===== src/rtl/uart_pkg.sv =====
// rtl/uart_pkg.sv - shared types and register map for the MMIO UART transmitter
package uart_pkg;

  typedef enum logic [1:0] {
    TX_IDLE  = 2'd0,
    TX_START = 2'd1,
    TX_DATA  = 2'd2,
    TX_STOP  = 2'd3
  } uart_tx_state_t;

  localparam logic [31:0] UART_DATA_OFS   = 32'd0;
  localparam logic [31:0] UART_STATUS_OFS = 32'd1;

  localparam int ST_BUSY      = 0;
  localparam int ST_FULL      = 1;
  localparam int ST_EMPTY     = 2;
  localparam int ST_OVF       = 3;
  localparam int ST_COUNT_LSB = 8;

endpackage


===== src/rtl/sync_fifo.sv =====
// rtl/sync_fifo.sv - single-clock FIFO with extra-MSB pointers for full/empty
module sync_fifo #(
  parameter int WIDTH = 8,
  parameter int DEPTH = 8
) (
  input  logic                     clk,
  input  logic                     rst_n,
  input  logic                     push,
  input  logic [WIDTH-1:0]         push_data,
  input  logic                     pop,
  output logic [WIDTH-1:0]         pop_data,
  output logic                     full,
  output logic                     empty,
  output logic [$clog2(DEPTH):0]   count
);
  localparam int AW = $clog2(DEPTH);

  logic [WIDTH-1:0] mem [DEPTH];
  logic [AW:0]      wr_ptr;
  logic [AW:0]      rd_ptr;
  logic             do_push;
  logic             do_pop;

  // A push into a full FIFO is still taken when a pop frees the slot in the same cycle.
  assign do_pop   = pop && !empty;
  assign do_push  = push && (!full || do_pop);
  assign empty    = (wr_ptr == rd_ptr);
  assign full     = (wr_ptr[AW] != rd_ptr[AW]) && (wr_ptr[AW-1:0] == rd_ptr[AW-1:0]);
  assign count    = wr_ptr - rd_ptr;
  assign pop_data = mem[rd_ptr[AW-1:0]];

  always_ff @(posedge clk or negedge rst_n) begin
    if (!rst_n) begin
      wr_ptr <= '0;
      rd_ptr <= '0;
    end else begin
      if (do_push) wr_ptr <= wr_ptr + 1'b1;
      if (do_pop)  rd_ptr <= rd_ptr + 1'b1;
    end
  end

  always_ff @(posedge clk) begin
    if (do_push) mem[wr_ptr[AW-1:0]] <= push_data;
  end

endmodule


===== src/rtl/uart_tx_mmio.sv =====
// rtl/uart_tx_mmio.sv - store-port UART transmitter: register decode plus 8N1 serializer
module uart_tx_mmio
  import uart_pkg::*;
#(
  parameter int          CLOCK_DIVIDE = 1,
  parameter int          DEPTH        = 8,
  parameter logic [31:0] BASE         = 32'hF000_0000
) (
  input  logic        clk,
  input  logic        rst_n,
  input  logic        write_enable,
  input  logic [31:0] addr,
  input  logic [31:0] write_data,
  output logic [31:0] read_data,
  output logic        tx,
  output logic        irq
);
  localparam int          DW          = (CLOCK_DIVIDE > 1) ? $clog2(CLOCK_DIVIDE) : 1;
  localparam int          CW          = $clog2(DEPTH) + 1;
  localparam logic [DW-1:0] DIV_LAST  = DW'(CLOCK_DIVIDE - 1);
  localparam logic [31:0] DATA_ADDR   = BASE + UART_DATA_OFS;
  localparam logic [31:0] STATUS_ADDR = BASE + UART_STATUS_OFS;

  uart_tx_state_t state;
  logic [DW-1:0]  div_cnt;
  logic [2:0]     bit_cnt;
  logic [7:0]     shift;
  logic           overflow;
  logic           fifo_full;
  logic           fifo_empty;
  logic [CW-1:0]  fifo_count;
  logic [7:0]     fifo_data;
  logic           data_wr;
  logic           push_ok;
  logic           ovf_clr;
  logic           bit_done;
  logic           pop;
  logic           unused_write_bits;

  assign data_wr  = write_enable && (addr == DATA_ADDR);
  assign ovf_clr  = write_enable && (addr == STATUS_ADDR) && write_data[ST_OVF];
  assign bit_done = (div_cnt == DIV_LAST);
  // Pop on the last stop cycle so consecutive frames abut with no idle bit.
  assign pop      = !fifo_empty && ((state == TX_IDLE) || ((state == TX_STOP) && bit_done));
  assign push_ok  = data_wr && (!fifo_full || pop);
  assign unused_write_bits = ^write_data[31:8];

  sync_fifo #(
    .WIDTH (8),
    .DEPTH (DEPTH)
  ) u_fifo (
    .clk       (clk),
    .rst_n     (rst_n),
    .push      (push_ok),
    .push_data (write_data[7:0]),
    .pop       (pop),
    .pop_data  (fifo_data),
    .full      (fifo_full),
    .empty     (fifo_empty),
    .count     (fifo_count)
  );

  always_ff @(posedge clk or negedge rst_n) begin
    if (!rst_n) begin
      state   <= TX_IDLE;
      div_cnt <= '0;
      bit_cnt <= '0;
      shift   <= '0;
    end else begin
      case (state)
        TX_IDLE: begin
          if (pop) begin
            state   <= TX_START;
            shift   <= fifo_data;
            div_cnt <= '0;
          end
        end
        TX_START: begin
          if (bit_done) begin
            state   <= TX_DATA;
            div_cnt <= '0;
            bit_cnt <= '0;
          end else begin
            div_cnt <= div_cnt + DW'(1);
          end
        end
        TX_DATA: begin
          if (bit_done) begin
            div_cnt <= '0;
            shift   <= {1'b0, shift[7:1]};
            if (bit_cnt == 3'd7) state <= TX_STOP;
            else                 bit_cnt <= bit_cnt + 3'd1;
          end else begin
            div_cnt <= div_cnt + DW'(1);
          end
        end
        TX_STOP: begin
          if (bit_done) begin
            div_cnt <= '0;
            if (pop) begin
              state <= TX_START;
              shift <= fifo_data;
            end else begin
              state <= TX_IDLE;
            end
          end else begin
            div_cnt <= div_cnt + DW'(1);
          end
        end
        default: state <= TX_IDLE;
      endcase
    end
  end

  // A dropped push in the same cycle as a clear leaves overflow set.
  always_ff @(posedge clk or negedge rst_n) begin
    if (!rst_n)                  overflow <= 1'b0;
    else if (data_wr && !push_ok) overflow <= 1'b1;
    else if (ovf_clr)            overflow <= 1'b0;
  end

  always_comb begin
    tx = 1'b1;
    if (state == TX_START)     tx = 1'b0;
    else if (state == TX_DATA) tx = shift[0];
  end

  assign irq = fifo_empty && (state == TX_IDLE);

  always_comb begin
    read_data = '0;
    if (addr == STATUS_ADDR) begin
      read_data[ST_BUSY]           = (state != TX_IDLE);
      read_data[ST_FULL]           = fifo_full;
      read_data[ST_EMPTY]          = fifo_empty;
      read_data[ST_OVF]            = overflow;
      read_data[ST_COUNT_LSB +: 8] = 8'(fifo_count);
    end
  end

endmodule


===== config.mk =====
export PLATFORM = ihp-sg13g2
export DESIGN_NAME = uart_tx_mmio
export DESIGN_NICKNAME = d
export VERILOG_FILES = /design/src/rtl/uart_pkg.sv /design/src/rtl/sync_fifo.sv /design/src/rtl/uart_tx_mmio.sv
export SDC_FILE = /design/constraint.sdc
export NUM_CORES = 1
export LEC_CHECK = 0
export ABC_AREA = 1
export BUFFER_PORTS_ARGS = -buffer_cell sg13g2_buf_2
export CAP_MARGIN = 40
export CORE_MARGIN = 17
export CORE_UTILIZATION = 40
export DETAILED_ROUTE_END_ITERATION = 16
export MAX_ROUTING_LAYER = Metal4
export SLEW_MARGIN = 5
export SYNTH_ARGS = -nofsm -noshare
export SYNTH_HDL_FRONTEND = slang
export SYNTH_SLANG_ARGS = --single-unit
export TNS_END_PERCENT = 20

===== constraint.sdc =====
create_clock -name clk -period 1.4 [get_ports clk]
set_input_delay 0.14 -clock clk [delete_from_list [all_inputs] [get_ports clk]]
set_output_delay 0.14 -clock clk [all_outputs]
set_load 0.02 [all_outputs]

==> metrics.txt, run 1 <==
# TYPE chip_impl_metric gauge
chip_impl_metric{name="drtIter0Drc",unit=""} 224
chip_impl_info{name="timing.critical_path.cells",value="xnor2_1, nand3_1, buf_1, nor3_1, nor2_2, nand2_2, buf_2, nand2_1, o21ai_1"} 1
chip_impl_metric{name="tap_cells",unit=""} 0
chip_impl_metric{name="tritoncts.num_buffers",unit=""} 17
chip_impl_metric{name="metal4_wire_length",unit="µm"} 388
chip_impl_metric{name="antenna_found_initial",unit=""} 0
chip_impl_metric{name="totalWireLength",unit="mm"} 16.15
chip_impl_metric{name="synth-compound-area-share",unit=""} 0.1105
chip_impl_metric{name="ys_ff_latch",unit=""} 86
chip_impl_metric{name="drt_pre_antenna_iters",unit=""} 4
chip_impl_metric{name="transition_time_at_the_pin_with_the_least_slew_margin",unit="ns"} 0.2371
chip_impl_metric{name="io_pins",unit=""} 101
chip_impl_metric{name="maxCapViolations",unit=""} 0
chip_impl_info{name="cp-startpoint",value="u_fifo.wr_ptr[1]"} 1
chip_impl_metric{name="timing.fmax",unit="MHz"} 741.9
chip_impl_metric{name="fp-row-count",unit=""} 37
chip_impl_info{name="outcome",value="finished, violations left"} 1
chip_impl_info{name="timing.critical_path.max_delay_family",value="simple AND/OR/NAND/NOR gates"} 1
chip_impl_info{name="timing_worst_setup_path_type",value="reg -> reg"} 1
chip_impl_metric{name="timing_hold_violations_final",unit=""} 0
chip_impl_metric{name="grt_start_max_net_pins",unit=""} 17
chip_impl_metric{name="report.final.setup_viol",unit=""} 0
chip_impl_metric{name="post_dp_cell_area",unit="µm²"} 9275
chip_impl_metric{name="count_of_final_max_slew_check_failures",unit=""} 0
chip_impl_metric{name="io_buffers",unit=""} 52
chip_impl_metric{name="synth_area",unit="µm²"} 8421
chip_impl_metric{name="clkSlewWorstSetupHoldPaths",unit="ns"} 0.03
chip_impl_metric{name="die_w",unit="µm"} 179.1
chip_impl_metric{name="area_fraction_in_and_or_nand_and_nor_cells_after_synthesis",unit=""} 0.2670
chip_impl_metric{name="antenna_violating_nets_post_route",unit=""} 0
chip_impl_metric{name="synth.distinct_cells",unit=""} 30
chip_impl_metric{name="die-area",unit="µm²"} 32070
chip_impl_metric{name="postSynthCellCount",unit=""} 558
chip_impl_metric{name="synthXorXnorAreaFrac",unit=""} 0.02069
chip_impl_metric{name="cts_hold_buf",unit=""} 0
chip_impl_info{name="hold_path_class",value="in -> reg"} 1
chip_impl_metric{name="timing.critical_path.required",unit="ns"} 1.56
chip_impl_metric{name="timing.critical_path.arrival",unit="ns"} 1.50
chip_impl_metric{name="power_leakage",unit="µW"} 0.6719
chip_impl_metric{name="power_per_cell_area",unit="nW/µm²"} 580.2
chip_impl_metric{name="drv_fanout",unit=""} 1
chip_impl_metric{name="timing.critical_path.fanout_max",unit=""} 8
chip_impl_metric{name="clock_tree.htree_level_count",unit=""} 4
chip_impl_metric{name="fin_worst_skew",unit="ns"} 0.003896
chip_impl_metric{name="dp_hpwl",unit="mm"} 12.66
chip_impl_metric{name="grt_first_pass_wirelength",unit="mm"} 25.19
chip_impl_metric{name="layout-area-overhead-vs-synth",unit="%"} 21.87
chip_impl_metric{name="routed_via_count",unit=""} 3917
chip_impl_metric{name="metal3_wirelength",unit="mm"} 7.095
chip_impl_metric{name="track_usage",unit=""} 0.09507
chip_impl_metric{name="wirelength_metal2",unit="mm"} 8.664
chip_impl_metric{name="cp_num_buf_inv",unit=""} 2
chip_impl_metric{name="core_area",unit="µm²"} 20210
chip_impl_info{name="rsz0062_at_grt",value="true"} 1
chip_impl_info{name="timing.critical_path.from_type",value="flop"} 1
chip_impl_metric{name="grt_overflow",unit=""} 0
chip_impl_info{name="violated_checks",value="fanout limit"} 1
chip_impl_info{name="synth_comb_area_leader",value="simple AND/OR/NAND/NOR gates"} 1
chip_impl_metric{name="synth_seq_area_share",unit=""} 0.5003
chip_impl_info{name="crit_slowest_cell",value="sg13g2_dfrbpq_1"} 1
chip_impl_metric{name="finalCritPeriodShare",unit=""} 0.9628
chip_impl_metric{name="num-nets-final",unit=""} 782
chip_impl_metric{name="die-height",unit="µm"} 179.1
chip_impl_metric{name="slew_headroom",unit=""} 0.9055
chip_impl_metric{name="vias_in_the_first_global_route",unit=""} 4041
chip_impl_metric{name="postLayoutCellArea",unit="µm²"} 10260
chip_impl_metric{name="ir_drop",unit="V"} 0.02806
chip_impl_metric{name="layout-drive-gt1-share",unit=""} 0.1964
chip_impl_metric{name="clock_latency_at_the_later_pin_of_the_worst_skew_pair",unit="ns"} 0.29
chip_impl_info{name="clock_tree_from_tritoncts",value="done"} 1
chip_impl_metric{name="yosys-mux-area-fraction",unit=""} 0
chip_impl_info{name="rr_startpoint",value="u_fifo.wr_ptr[1]"} 1
chip_impl_info{name="timing.hold.worst.start",value="write_data[0]"} 1
chip_impl_metric{name="numClockSinks",unit=""} 86
chip_impl_metric{name="n_antenna_cell",unit=""} 0
chip_impl_metric{name="detail_route.wl_per_cell",unit="µm"} 22.33
chip_impl_info{name="cts.root.buffer_cell",value="sg13g2_buf_8"} 1
chip_impl_metric{name="route.detailed.vias_per_inst",unit=""} 5.418
chip_impl_metric{name="finalHoldWorstSlack",unit="ns"} 0.02235
chip_impl_metric{name="clockBufferDepth",unit=""} 2
chip_impl_metric{name="final_period_minus_worst_setup_slack",unit="ns"} 1.348
chip_impl_metric{name="syn_avg_cell_area",unit="µm²"} 15.09
chip_impl_info{name="worstSetupEndpointType",value="flop"} 1
chip_impl_metric{name="drt_drc_violations_left",unit=""} 0
chip_impl_metric{name="final_wtd_congestion",unit=""} 0.5582
chip_impl_metric{name="start_util",unit=""} 0.4167
chip_impl_metric{name="largest_incremental_delay_on_the_critical_path",unit="ns"} 0.20
chip_impl_metric{name="ys_warn_count",unit=""} 1
-- state kept, by name, indices dropped and copies added (netlist names) --
signal and count:
u_fifo.rd_ptr 4, u_fifo.mem 64, overflow 1, u_fifo.wr_ptr 4, shift 8, bit_cnt 3, state 2
-- worst reg2reg max path: stages, from the launching register on --
cell and delay (ns):
sg13g2_dfrbpq_1 0.20, sg13g2_xnor2_1 0.16, sg13g2_nand3_1 0.13, sg13g2_buf_1 0.11, sg13g2_nor3_1 0.13, sg13g2_nor2_2 0.12, sg13g2_nand2_2 0.08, sg13g2_buf_2 0.14
sg13g2_nand2_1 0.09, sg13g2_o21ai_1 0.06
-- final cells by class --
type                    count  area, µm²
fillers                  1193       9945
flip-flops and latches     86       4218
multi-input cells         378       3369
repair buffers             99      952.6
clock buffers              17      749.3
tie cells                  88      638.7
inverters                  45      279.4
clock inverters            10      54.43
-- final timing paths --
| path | depth (start not counted) | endpoint | slack, ns |
|---|---|---|---|
| worst max register to register | 9 | u_fifo.mem[7][4] | 0.05 |
| worst min register to register | 2 | u_fifo.mem[4][4] | 0.29 |
| worst min-delay path | 3 | u_fifo.mem[2][0] | 0.02 |
| max in group asynchronous | 2 | u_fifo.rd_ptr[2] | 1.00 |
| min in group asynchronous | 1 | state[1] | 0.10 |
| worst max-delay path | 9 | u_fifo.mem[7][4] | 0.05 |
-- through the flow --
| stage | TNS, ns | total power [µW] | instances | setup slack, ns | util |
|---|---|---|---|---|---|
| floorplan | 0 | 3402 | 644 | 0.2014 | - |
| global placement | 0 | 3450 | 689 | 0.07420 | 0.4590 |
| detailed placement | 0 | 3454 | 689 | 0.01123 | 0.4590 |
| CTS | -0.02173 | 5993 | 717 | -0.01781 | 0.5000 |
| global route | -0.3493 | 6113 | 723 | -0.03531 | 0.5079 |
| finish | 0 | 5954 | 723 | 0.05208 | 0.5079 |
-- synthesized netlist by cell type (all sizes together) --
| master | number | area share |
|---|---|---|
| a21oi | 22 | 0.024 |
| a221oi | 2 | 0.0034 |
| a22oi | 7 | 0.0090 |
| and2 | 1 | 0.0011 |
| buf | 47 | 0.068 |
| dfrbpq | 86 | 0.50 |
| inv | 45 | 0.032 |
| nand2 | 122 | 0.11 |
| nand2b | 31 | 0.034 |
| nand3 | 48 | 0.052 |
| nand4 | 3 | 0.0039 |
| nor2 | 49 | 0.048 |
| nor2b | 6 | 0.0065 |
| nor3 | 6 | 0.0073 |
| o21ai | 69 | 0.074 |
| tiehi | 1 | 0.00086 |
| tielo | 1 | 0.00086 |
| xnor2 | 11 | 0.019 |
| xor2 | 1 | 0.0017 |
-- layer usage --
layer | part of all wire | vias up | track usage
Metal1 | - | 2089 | -
Metal2 | 0.54 | 1747 | 0.1717
Metal3 | 0.44 | 81 | 0.1076
Metal4 | 0.024 | 0 | 0.002392
Metal5 | 0 | - | -
-- cell families after synthesis --
kind of cell / after synthesis
DFF: 86
AOI/OAI and AO/OA: 100
other: 2
buffers and inverters: 92
and+or+nand+nor: 266
xor gates and xnor gates: 12
-- power breakdown --
group | switching, µW | internal, µW
sequential | 0.000113 | 3290
clock | 792 | 1730
combinational | 100 | 38.2
total | 892 | 5060
-- what timing repair did --
action / 4_1_cts / 5_1_grt
pin swaps: 0 / 6
gates cloned: 0 / 0
endpoints found under the setup margin: 5 / 65
resized for setup: 6 / 21
setup buffers: 1 / 7
-- cells in the final DEF (no fill, tap or decap), drive strengths merged --
cell type,Yosys,routed
nor3,6,6
a21oi,22,22
nand2,122,122
o21ai,69,69
and2,1,1
nand2b,31,31
nand3,48,48
xor2,1,1
dfrbpq,86,86
nor2b,6,6
nor2,49,49
inv,45,55
xnor2,11,11
a22oi,7,7
a221oi,2,2
tiehi,1,64
nand4,3,3
tielo,1,24
buf,47,116
Note: power is estimated with default switching activity, not from simulation.
==> run 2: changes to the inputs <==
Settings changed: CORE_ASPECT_RATIO set to 2, GPL_TIMING_DRIVEN set to 0.
Clock period 1.4 ns to 1.2 ns, I/O delays scaled along.
==> run 2 against run 1 <==
  * The flow finishes with violations (fanout limit, setup timing)
  * Count of clock-buffer cells in the layout unchanged
  * Worst setup slack worse by 0.29 ns
  * Final cell count up 11%
  * Sequential share of layout area down 4.9 points
  * Global-route usage up 2.0 points
  * First-iteration DRC count up 58%
  * Register-to-register slack worse by 0.26 ns
  * Clock skew up 0.0047 ns
  * Hold slack better by 0.074 ns
  * Critical path type is now reg -> out
  * Critical endpoint is now read_data[11]
==> metrics.txt, run 2 (synthesis gave the netlist of run 1 again) <==
# TYPE chip_impl_metric gauge
chip_impl_info{name="outcome",value="finished, violations left"} 1
chip_impl_info{name="violated_checks",value="fanout limit, setup timing"} 1
chip_impl_metric{name="drv_fanout",unit=""} 1
chip_impl_info{name="hold_path_class",value="in -> reg"} 1
chip_impl_info{name="rsz0062_at_grt",value="true"} 1
chip_impl_metric{name="num-nets-final",unit=""} 862
chip_impl_metric{name="ir_drop",unit="V"} 0.009611
chip_impl_metric{name="start_util",unit=""} 0.4111
chip_impl_metric{name="count_of_final_max_slew_check_failures",unit=""} 0
chip_impl_metric{name="power_leakage",unit="µW"} 0.6278
chip_impl_metric{name="final_period_minus_worst_setup_slack",unit="ns"} 1.434
chip_impl_metric{name="layout-drive-gt1-share",unit=""} 0.2565
chip_impl_metric{name="finish.cell_count_without_fillers",unit=""} 803
chip_impl_metric{name="finalCritPeriodShare",unit=""} 1.195
chip_impl_metric{name="dp_hpwl",unit="mm"} 15.20
chip_impl_metric{name="timing.critical_path.required",unit="ns"} 1.08
chip_impl_metric{name="wirelength_metal2",unit="mm"} 11.24
chip_impl_info{name="min_delay_worst_endpoint",value="overflow"} 1
chip_impl_metric{name="grt_first_pass_wirelength",unit="mm"} 29.65
chip_impl_metric{name="core_area",unit="µm²"} 20480
chip_impl_metric{name="n_antenna_cell",unit=""} 0
chip_impl_metric{name="fin_worst_skew",unit="ns"} 0.008555
chip_impl_metric{name="maxCapViolations",unit=""} 0
chip_impl_metric{name="detail_route.wl_per_cell",unit="µm"} 25.06
chip_impl_metric{name="fin_setup_tns",unit="ns"} -12.75
chip_impl_metric{name="track_usage",unit=""} 0.1148
chip_impl_info{name="layout.cells.most_common_list",value="sg13g2_dfrbpq_1, sg13g2_nand2_1, sg13g2_o21ai_1"} 1
chip_impl_info{name="timing.critical_path.from_type",value="flop"} 1
chip_impl_metric{name="clock_tree.htree_level_count",unit=""} 4
chip_impl_metric{name="timing.critical_path.arrival",unit="ns"} 1.31
chip_impl_metric{name="post_dp_cell_area",unit="µm²"} 9662
chip_impl_metric{name="clockBufferDepth",unit=""} 2
chip_impl_info{name="timing_worst_setup_path_type",value="reg -> out"} 1
chip_impl_metric{name="grt_overflow",unit=""} 0
chip_impl_metric{name="transition_time_at_the_pin_with_the_least_slew_margin",unit="ns"} 0.2750
chip_impl_metric{name="tritoncts.num_buffers",unit=""} 17
chip_impl_metric{name="p_total",unit="µW"} 6995
chip_impl_metric{name="rr_worst_depth",unit=""} 12
chip_impl_info{name="cp-startpoint",value="u_fifo.rd_ptr[1]"} 1
chip_impl_metric{name="vias_in_the_first_global_route",unit=""} 4236
chip_impl_metric{name="die_w",unit="µm"} 136.6
chip_impl_metric{name="routed_via_count",unit=""} 4475
chip_impl_metric{name="slew_headroom",unit=""} 0.8903
chip_impl_metric{name="io_pins",unit=""} 101
chip_impl_metric{name="largest_register_ffs",unit=""} 64
chip_impl_metric{name="fp-row-count",unit=""} 53
chip_impl_metric{name="clkSlewWorstSetupHoldPaths",unit="ns"} 0.03
chip_impl_info{name="final_common_cell",value="sg13g2_dfrbpq_1"} 1
chip_impl_metric{name="drt_drc_violations_left",unit=""} 0
chip_impl_metric{name="timing.reg2reg.setup_slack",unit="ns"} -0.21
chip_impl_info{name="cts.root.buffer_cell",value="sg13g2_buf_8"} 1
chip_impl_metric{name="antenna_violating_nets_post_route",unit=""} 0
chip_impl_metric{name="timing.critical_path.fanout_max",unit=""} 4
chip_impl_metric{name="clock_latency_at_the_later_pin_of_the_worst_skew_pair",unit="ns"} 0.30
chip_impl_metric{name="metal4_wire_length",unit="mm"} 2.244
chip_impl_info{name="rr_startpoint",value="u_fifo.rd_ptr[1]"} 1
chip_impl_info{name="worstSetupEndpointType",value="output pin"} 1
chip_impl_metric{name="timing.fmax",unit="MHz"} 697.6
chip_impl_metric{name="die-area",unit="µm²"} 32670
chip_impl_metric{name="numClockSinks",unit=""} 86
chip_impl_metric{name="power_per_cell_area",unit="nW/µm²"} 600.1
chip_impl_metric{name="tap_cells",unit=""} 0
chip_impl_metric{name="die-height",unit="µm"} 239.2
chip_impl_metric{name="numPlacedInstances",unit=""} 716
chip_impl_metric{name="postLayoutCellArea",unit="µm²"} 11660
chip_impl_info{name="clock_tree_from_tritoncts",value="done"} 1
chip_impl_metric{name="drt_pre_antenna_iters",unit=""} 4
chip_impl_metric{name="grt_start_max_net_pins",unit=""} 17
chip_impl_metric{name="min_path_cells",unit=""} 4
chip_impl_metric{name="layout-area-overhead-vs-synth",unit="%"} 38.44
chip_impl_metric{name="totalWireLength",unit="mm"} 20.12
chip_impl_metric{name="route.detailed.vias_per_inst",unit=""} 5.573
chip_impl_metric{name="io_buffers",unit=""} 52
chip_impl_metric{name="final_wtd_congestion",unit=""} 0.5794
chip_impl_metric{name="metal3_wirelength",unit="mm"} 6.636
chip_impl_metric{name="antenna_found_initial",unit=""} 0
chip_impl_metric{name="drtIter0Drc",unit=""} 353
chip_impl_metric{name="post-route-worst-setup-slack",unit="ns"} -0.2336
chip_impl_info{name="regToRegEndpoint",value="u_fifo.mem[3][7]"} 1
chip_impl_metric{name="report.final.setup_viol",unit=""} 85
chip_impl_info{name="timing.hold.worst.start",value="write_enable"} 1
chip_impl_metric{name="timing_hold_violations_final",unit=""} 0
==> run 2: cell types whose count changed in the layout (fill, tap and decap cells not counted), moves of 3 or more <==
cell	previous run	this run
sg13g2_buf_1	25	68
sg13g2_nand2_1	100	76
sg13g2_nand2_2	22	46
sg13g2_buf_8	6	17
sg13g2_buf_16	16	26
sg13g2_dlygate4sd3_1	0	8
sg13g2_buf_2	64	68
sg13g2_buf_4	5	9
sg13g2_nor2b_1	6	3
sg13g2_nor2b_2	0	3
==> run 2: metal layers <==
metal,part of all wire,global-route usage,up-vias
Metal1,-,-,2262
Metal3,0.33,0.09355,185
Metal2,0.56,0.2417,2028
Metal5,0,-,-
Metal4,0.11,0.01370,0
==> run 2: worst max-delay path: stages, from the launching register on <==
cell and delay [ns]:
sg13g2_dfrbpq_2 0.20, sg13g2_buf_16 0.07, sg13g2_xnor2_1 0.13, sg13g2_buf_1 0.11, sg13g2_a21oi_2 0.07, sg13g2_o21ai_1 0.16
sg13g2_buf_1 0.10, sg13g2_a21oi_1 0.06, sg13g2_buf_2 0.11
==> run 2: repair_timing <==
action / in CTS / in global routing
cloned: 0 / 0
setup buffers: 34 / 20
pin swaps: 13 / 16
setup endpoints to repair: 92 / 91
hold endpoints to repair: 8 / 0
hold buffers: 8 / 0
gates resized for setup: 68 / 53
==> run 2: cell type report <==
cell class | instances | area, µm²
multi-input combinational | 378 | 3500
clock inverter | 10 | 54.43
clock buffer | 17 | 749.3
fill | 1132 | 8825
timing repair buffer | 133 | 1618
tie | 88 | 638.7
inverter | 45 | 293.9
sequential | 86 | 4218
buffer | 46 | 584.2
==> run 2: worst max-delay path by stage <==
stage | to | slack, ns | cells past startpoint
2_1_floorplan | u_fifo.mem[6][6] | 0.001 | 12
3_3_place_gp | shift[1] | -0.28 | 8
3_5_place_dp | u_fifo.mem[7][6] | -0.69 | 12
4_1_cts | irq | -0.20 | 8
5_1_grt | read_data[11] | -0.32 | 8
6_report | read_data[11] | -0.23 | 8
==> run 2: report_power, final <==
group | total (µW) | switching [µW] | internal [µW]
clock | 2950 | 935 | 2020
combinational | 198 | 127 | 71.2
sequential | 3840 | 0.000146 | 3840
==> run 2: through the flow <==
step	util	hold slack [ns]	setup slack [ns]
after detailed placement	0.4717	0.2784	-0.6937
after global routing	0.5691	0.08005	-0.3188
after global placement	0.4646	0.2761	-0.2818
final	0.5691	0.09648	-0.2336
after CTS	0.5505	0.08476	-0.2013
after floorplan	-	0.2170	0.001400
==> run 3: changes to the inputs <==
Clock period 1.2 ns to 1.8 ns, I/O delays scaled along.
==> run 3 against run 2 <==
  * The run ends with fanout limit unresolved
  * Global-route usage down 0.70 points
  * Non-clock buffer count is 48 lower
  * Flip-flop and latch count stayed put
  * Critical path type unchanged
  * Sequential power down 33%
  * Clock power shrank 34%
  * Hold slack worse by 0.034 ns
  * Worst setup slack gained 0.37 ns
  * Register-to-register slack improved by 0.35 ns
==> metrics.txt, run 3 (synthesis gave the netlist of run 1 again) <==
# TYPE chip_impl_metric gauge
chip_impl_metric{name="final_period_minus_worst_setup_slack",unit="ns"} 1.663
chip_impl_metric{name="num-nets-final",unit=""} 814
chip_impl_info{name="worstSetupEndpointType",value="output pin"} 1
chip_impl_metric{name="clockBufferDepth",unit=""} 2
chip_impl_metric{name="routed_via_count",unit=""} 4234
chip_impl_metric{name="preCtsSetupSlack",unit="ns"} -0.09370
chip_impl_metric{name="die-area",unit="µm²"} 32670
chip_impl_metric{name="grt_first_pass_wirelength",unit="mm"} 27.76
chip_impl_metric{name="postLayoutCellArea",unit="µm²"} 10580
chip_impl_metric{name="io_pins",unit=""} 101
chip_impl_info{name="timing.critical_path.from_type",value="flop"} 1
chip_impl_metric{name="die_w",unit="µm"} 136.6
chip_impl_info{name="hold_path_class",value="in -> reg"} 1
chip_impl_info{name="cts.root.buffer_cell",value="sg13g2_buf_8"} 1
chip_impl_metric{name="totalWireLength",unit="mm"} 18.61
chip_impl_metric{name="fin_worst_skew",unit="ns"} 0.006474
chip_impl_metric{name="core_area",unit="µm²"} 20480
chip_impl_metric{name="ir_drop",unit="V"} 0.006717
chip_impl_metric{name="dp_hpwl",unit="mm"} 15.20
chip_impl_metric{name="timing.fmax",unit="MHz"} 601.2
chip_impl_metric{name="final_wtd_congestion",unit=""} 0.5794
chip_impl_metric{name="report.final.setup_viol",unit=""} 0
chip_impl_metric{name="vias_in_the_first_global_route",unit=""} 4022
chip_impl_metric{name="layout-drive-gt1-share",unit=""} 0.1762
chip_impl_metric{name="finish.cell_count_without_fillers",unit=""} 755
chip_impl_metric{name="post-route-worst-setup-slack",unit="ns"} 0.1366
chip_impl_info{name="violated_checks",value="fanout limit"} 1
chip_impl_metric{name="timing.critical_path.fanout_max",unit=""} 8
chip_impl_metric{name="count_of_final_max_slew_check_failures",unit=""} 0
chip_impl_metric{name="numClockSinks",unit=""} 86
chip_impl_info{name="clock_tree_from_tritoncts",value="done"} 1
chip_impl_metric{name="drt_drc_violations_left",unit=""} 0
chip_impl_metric{name="n_antenna_cell",unit=""} 0
chip_impl_metric{name="drt_pre_antenna_iters",unit=""} 4
chip_impl_metric{name="clock_latency_at_the_later_pin_of_the_worst_skew_pair",unit="ns"} 0.30
chip_impl_info{name="rsz0062_at_grt",value="false"} 1
chip_impl_metric{name="detail_route.wl_per_cell",unit="µm"} 24.65
chip_impl_metric{name="grt_start_max_net_pins",unit=""} 17
chip_impl_metric{name="slew_headroom",unit=""} 0.8913
chip_impl_metric{name="fp-row-count",unit=""} 53
chip_impl_metric{name="cts_hold_buf",unit=""} 0
chip_impl_metric{name="start_util",unit=""} 0.4111
chip_impl_metric{name="clock_tree.htree_level_count",unit=""} 4
chip_impl_metric{name="track_usage",unit=""} 0.1077
chip_impl_metric{name="die-height",unit="µm"} 239.2
chip_impl_info{name="layout.cells.most_common_list",value="sg13g2_nand2_1, sg13g2_dfrbpq_1, sg13g2_o21ai_1"} 1
chip_impl_metric{name="timing.critical_path.required",unit="ns"} 1.62
chip_impl_metric{name="tritoncts.num_buffers",unit=""} 17
chip_impl_metric{name="io_buffers",unit=""} 52
chip_impl_metric{name="numPlacedInstances",unit=""} 716
chip_impl_metric{name="route.detailed.vias_per_inst",unit=""} 5.608
chip_impl_metric{name="drtIter0Drc",unit=""} 367
chip_impl_metric{name="clkSlewWorstSetupHoldPaths",unit="ns"} 0.03
chip_impl_info{name="final_common_cell",value="sg13g2_nand2_1"} 1
chip_impl_metric{name="fin_setup_tns",unit="ns"} 0
chip_impl_metric{name="post_dp_cell_area",unit="µm²"} 9662
chip_impl_metric{name="transition_time_at_the_pin_with_the_least_slew_margin",unit="ns"} 0.2726
chip_impl_metric{name="grt_overflow",unit=""} 0
chip_impl_metric{name="timing_hold_violations_final",unit=""} 0
chip_impl_metric{name="post-route-util",unit=""} 0.5164
chip_impl_metric{name="tap_cells",unit=""} 0
chip_impl_info{name="outcome",value="finished, violations left"} 1
chip_impl_metric{name="layout-area-overhead-vs-synth",unit="%"} 25.62
chip_impl_metric{name="antenna_found_initial",unit=""} 0
chip_impl_metric{name="timing.critical_path.arrival",unit="ns"} 1.48
chip_impl_metric{name="finalCritPeriodShare",unit=""} 0.9241
chip_impl_metric{name="power_per_cell_area",unit="nW/µm²"} 439.2
chip_impl_metric{name="drv_fanout",unit=""} 1
chip_impl_info{name="timing_worst_setup_path_type",value="reg -> out"} 1
chip_impl_metric{name="maxCapViolations",unit=""} 0
chip_impl_metric{name="power_leakage",unit="µW"} 0.6678
chip_impl_metric{name="antenna_violating_nets_post_route",unit=""} 0
chip_impl_metric{name="largest_register_ffs",unit=""} 64
[run 3: cell count changes in the layout (fill, tap and decap cells not counted), moves of 5 or more]
cell / delta
sg13g2_nand2_1: +25
sg13g2_buf_8: -5
sg13g2_inv_1: +5
sg13g2_buf_4: -7
sg13g2_buf_1: -11
sg13g2_dlygate4sd3_1: -8
sg13g2_buf_16: -9
sg13g2_nand2_2: -25
sg13g2_buf_2: -8
[run 3: path summary, 6_finish.rpt]
kind | start | endpoint | slack, ns | depth (start not counted)
worst min-delay path | write_data[7] | u_fifo.mem[2][7] | 0.06 | 3
worst max register to register | u_fifo.rd_ptr[2] | u_fifo.mem[3][7] | 0.14 | 13
worst min register to register | u_fifo.mem[4][2] | u_fifo.mem[4][2] | 0.29 | 2
max in group asynchronous | rst_n | shift[5] | 0.89 | 4
min in group asynchronous | rst_n | u_fifo.wr_ptr[2] | 0.34 | 2
worst max-delay path | u_fifo.rd_ptr[2] | irq | 0.14 | 10
[run 3: cell type report]
type / count / area, µm²
Multi-Input combinational cell: 378 / 3360
Buffer: 47 / 569.7
Sequential cell: 86 / 4213
Timing Repair Buffer: 84 / 722.1
Tie cell: 88 / 638.7
Clock inverter: 10 / 54.43
Clock buffer: 17 / 749.3
Inverter: 45 / 270.3
Fill cell: 1232 / 9905
[run 3: metrics by stage]
step / power [µW] / hold WS (ns)
global route: 4763 / 0.03493
CTS: 4663 / 0.03811
detailed placement: 2700 / 0.2784
global placement: 2696 / 0.2761
finish: 4646 / 0.06277
floorplan: 2646 / 0.2655
[run 3: power by group]
part,switching (µW),internal (µW)
Clock,618,1350
Sequential,0.0000867,2560
Combinational,82.7,38.2
Total,701,3940
[run 3: routing by layer]
| layer | vias up | track usage | routed length, µm |
|---|---|---|---|
| Metal5 | - | - | 0 |
| Metal4 | 0 | 0.009494 | 1432 |
| Metal3 | 136 | 0.08841 | 6342 |
| Metal2 | 1934 | 0.2295 | 10840 |
| Metal1 | 2164 | - | - |
[run 3: critical path: stages, from the launching register on]
cell	delay, ns
sg13g2_dfrbpq_1	0.20
sg13g2_buf_8	0.08
sg13g2_buf_4	0.12
sg13g2_nor2_2	0.05
sg13g2_nor2_1	0.11
sg13g2_nand3_1	0.15
sg13g2_buf_1	0.12
sg13g2_nor2b_1	0.07
sg13g2_inv_1	0.07
sg13g2_nor3_1	0.09
sg13g2_buf_2	0.12
[run 3: repair_timing]
item,4_1_cts,5_1_grt
setup buffers,1,11
pin swaps,0,1
gates resized for setup,3,6
setup endpoints to repair,39,37
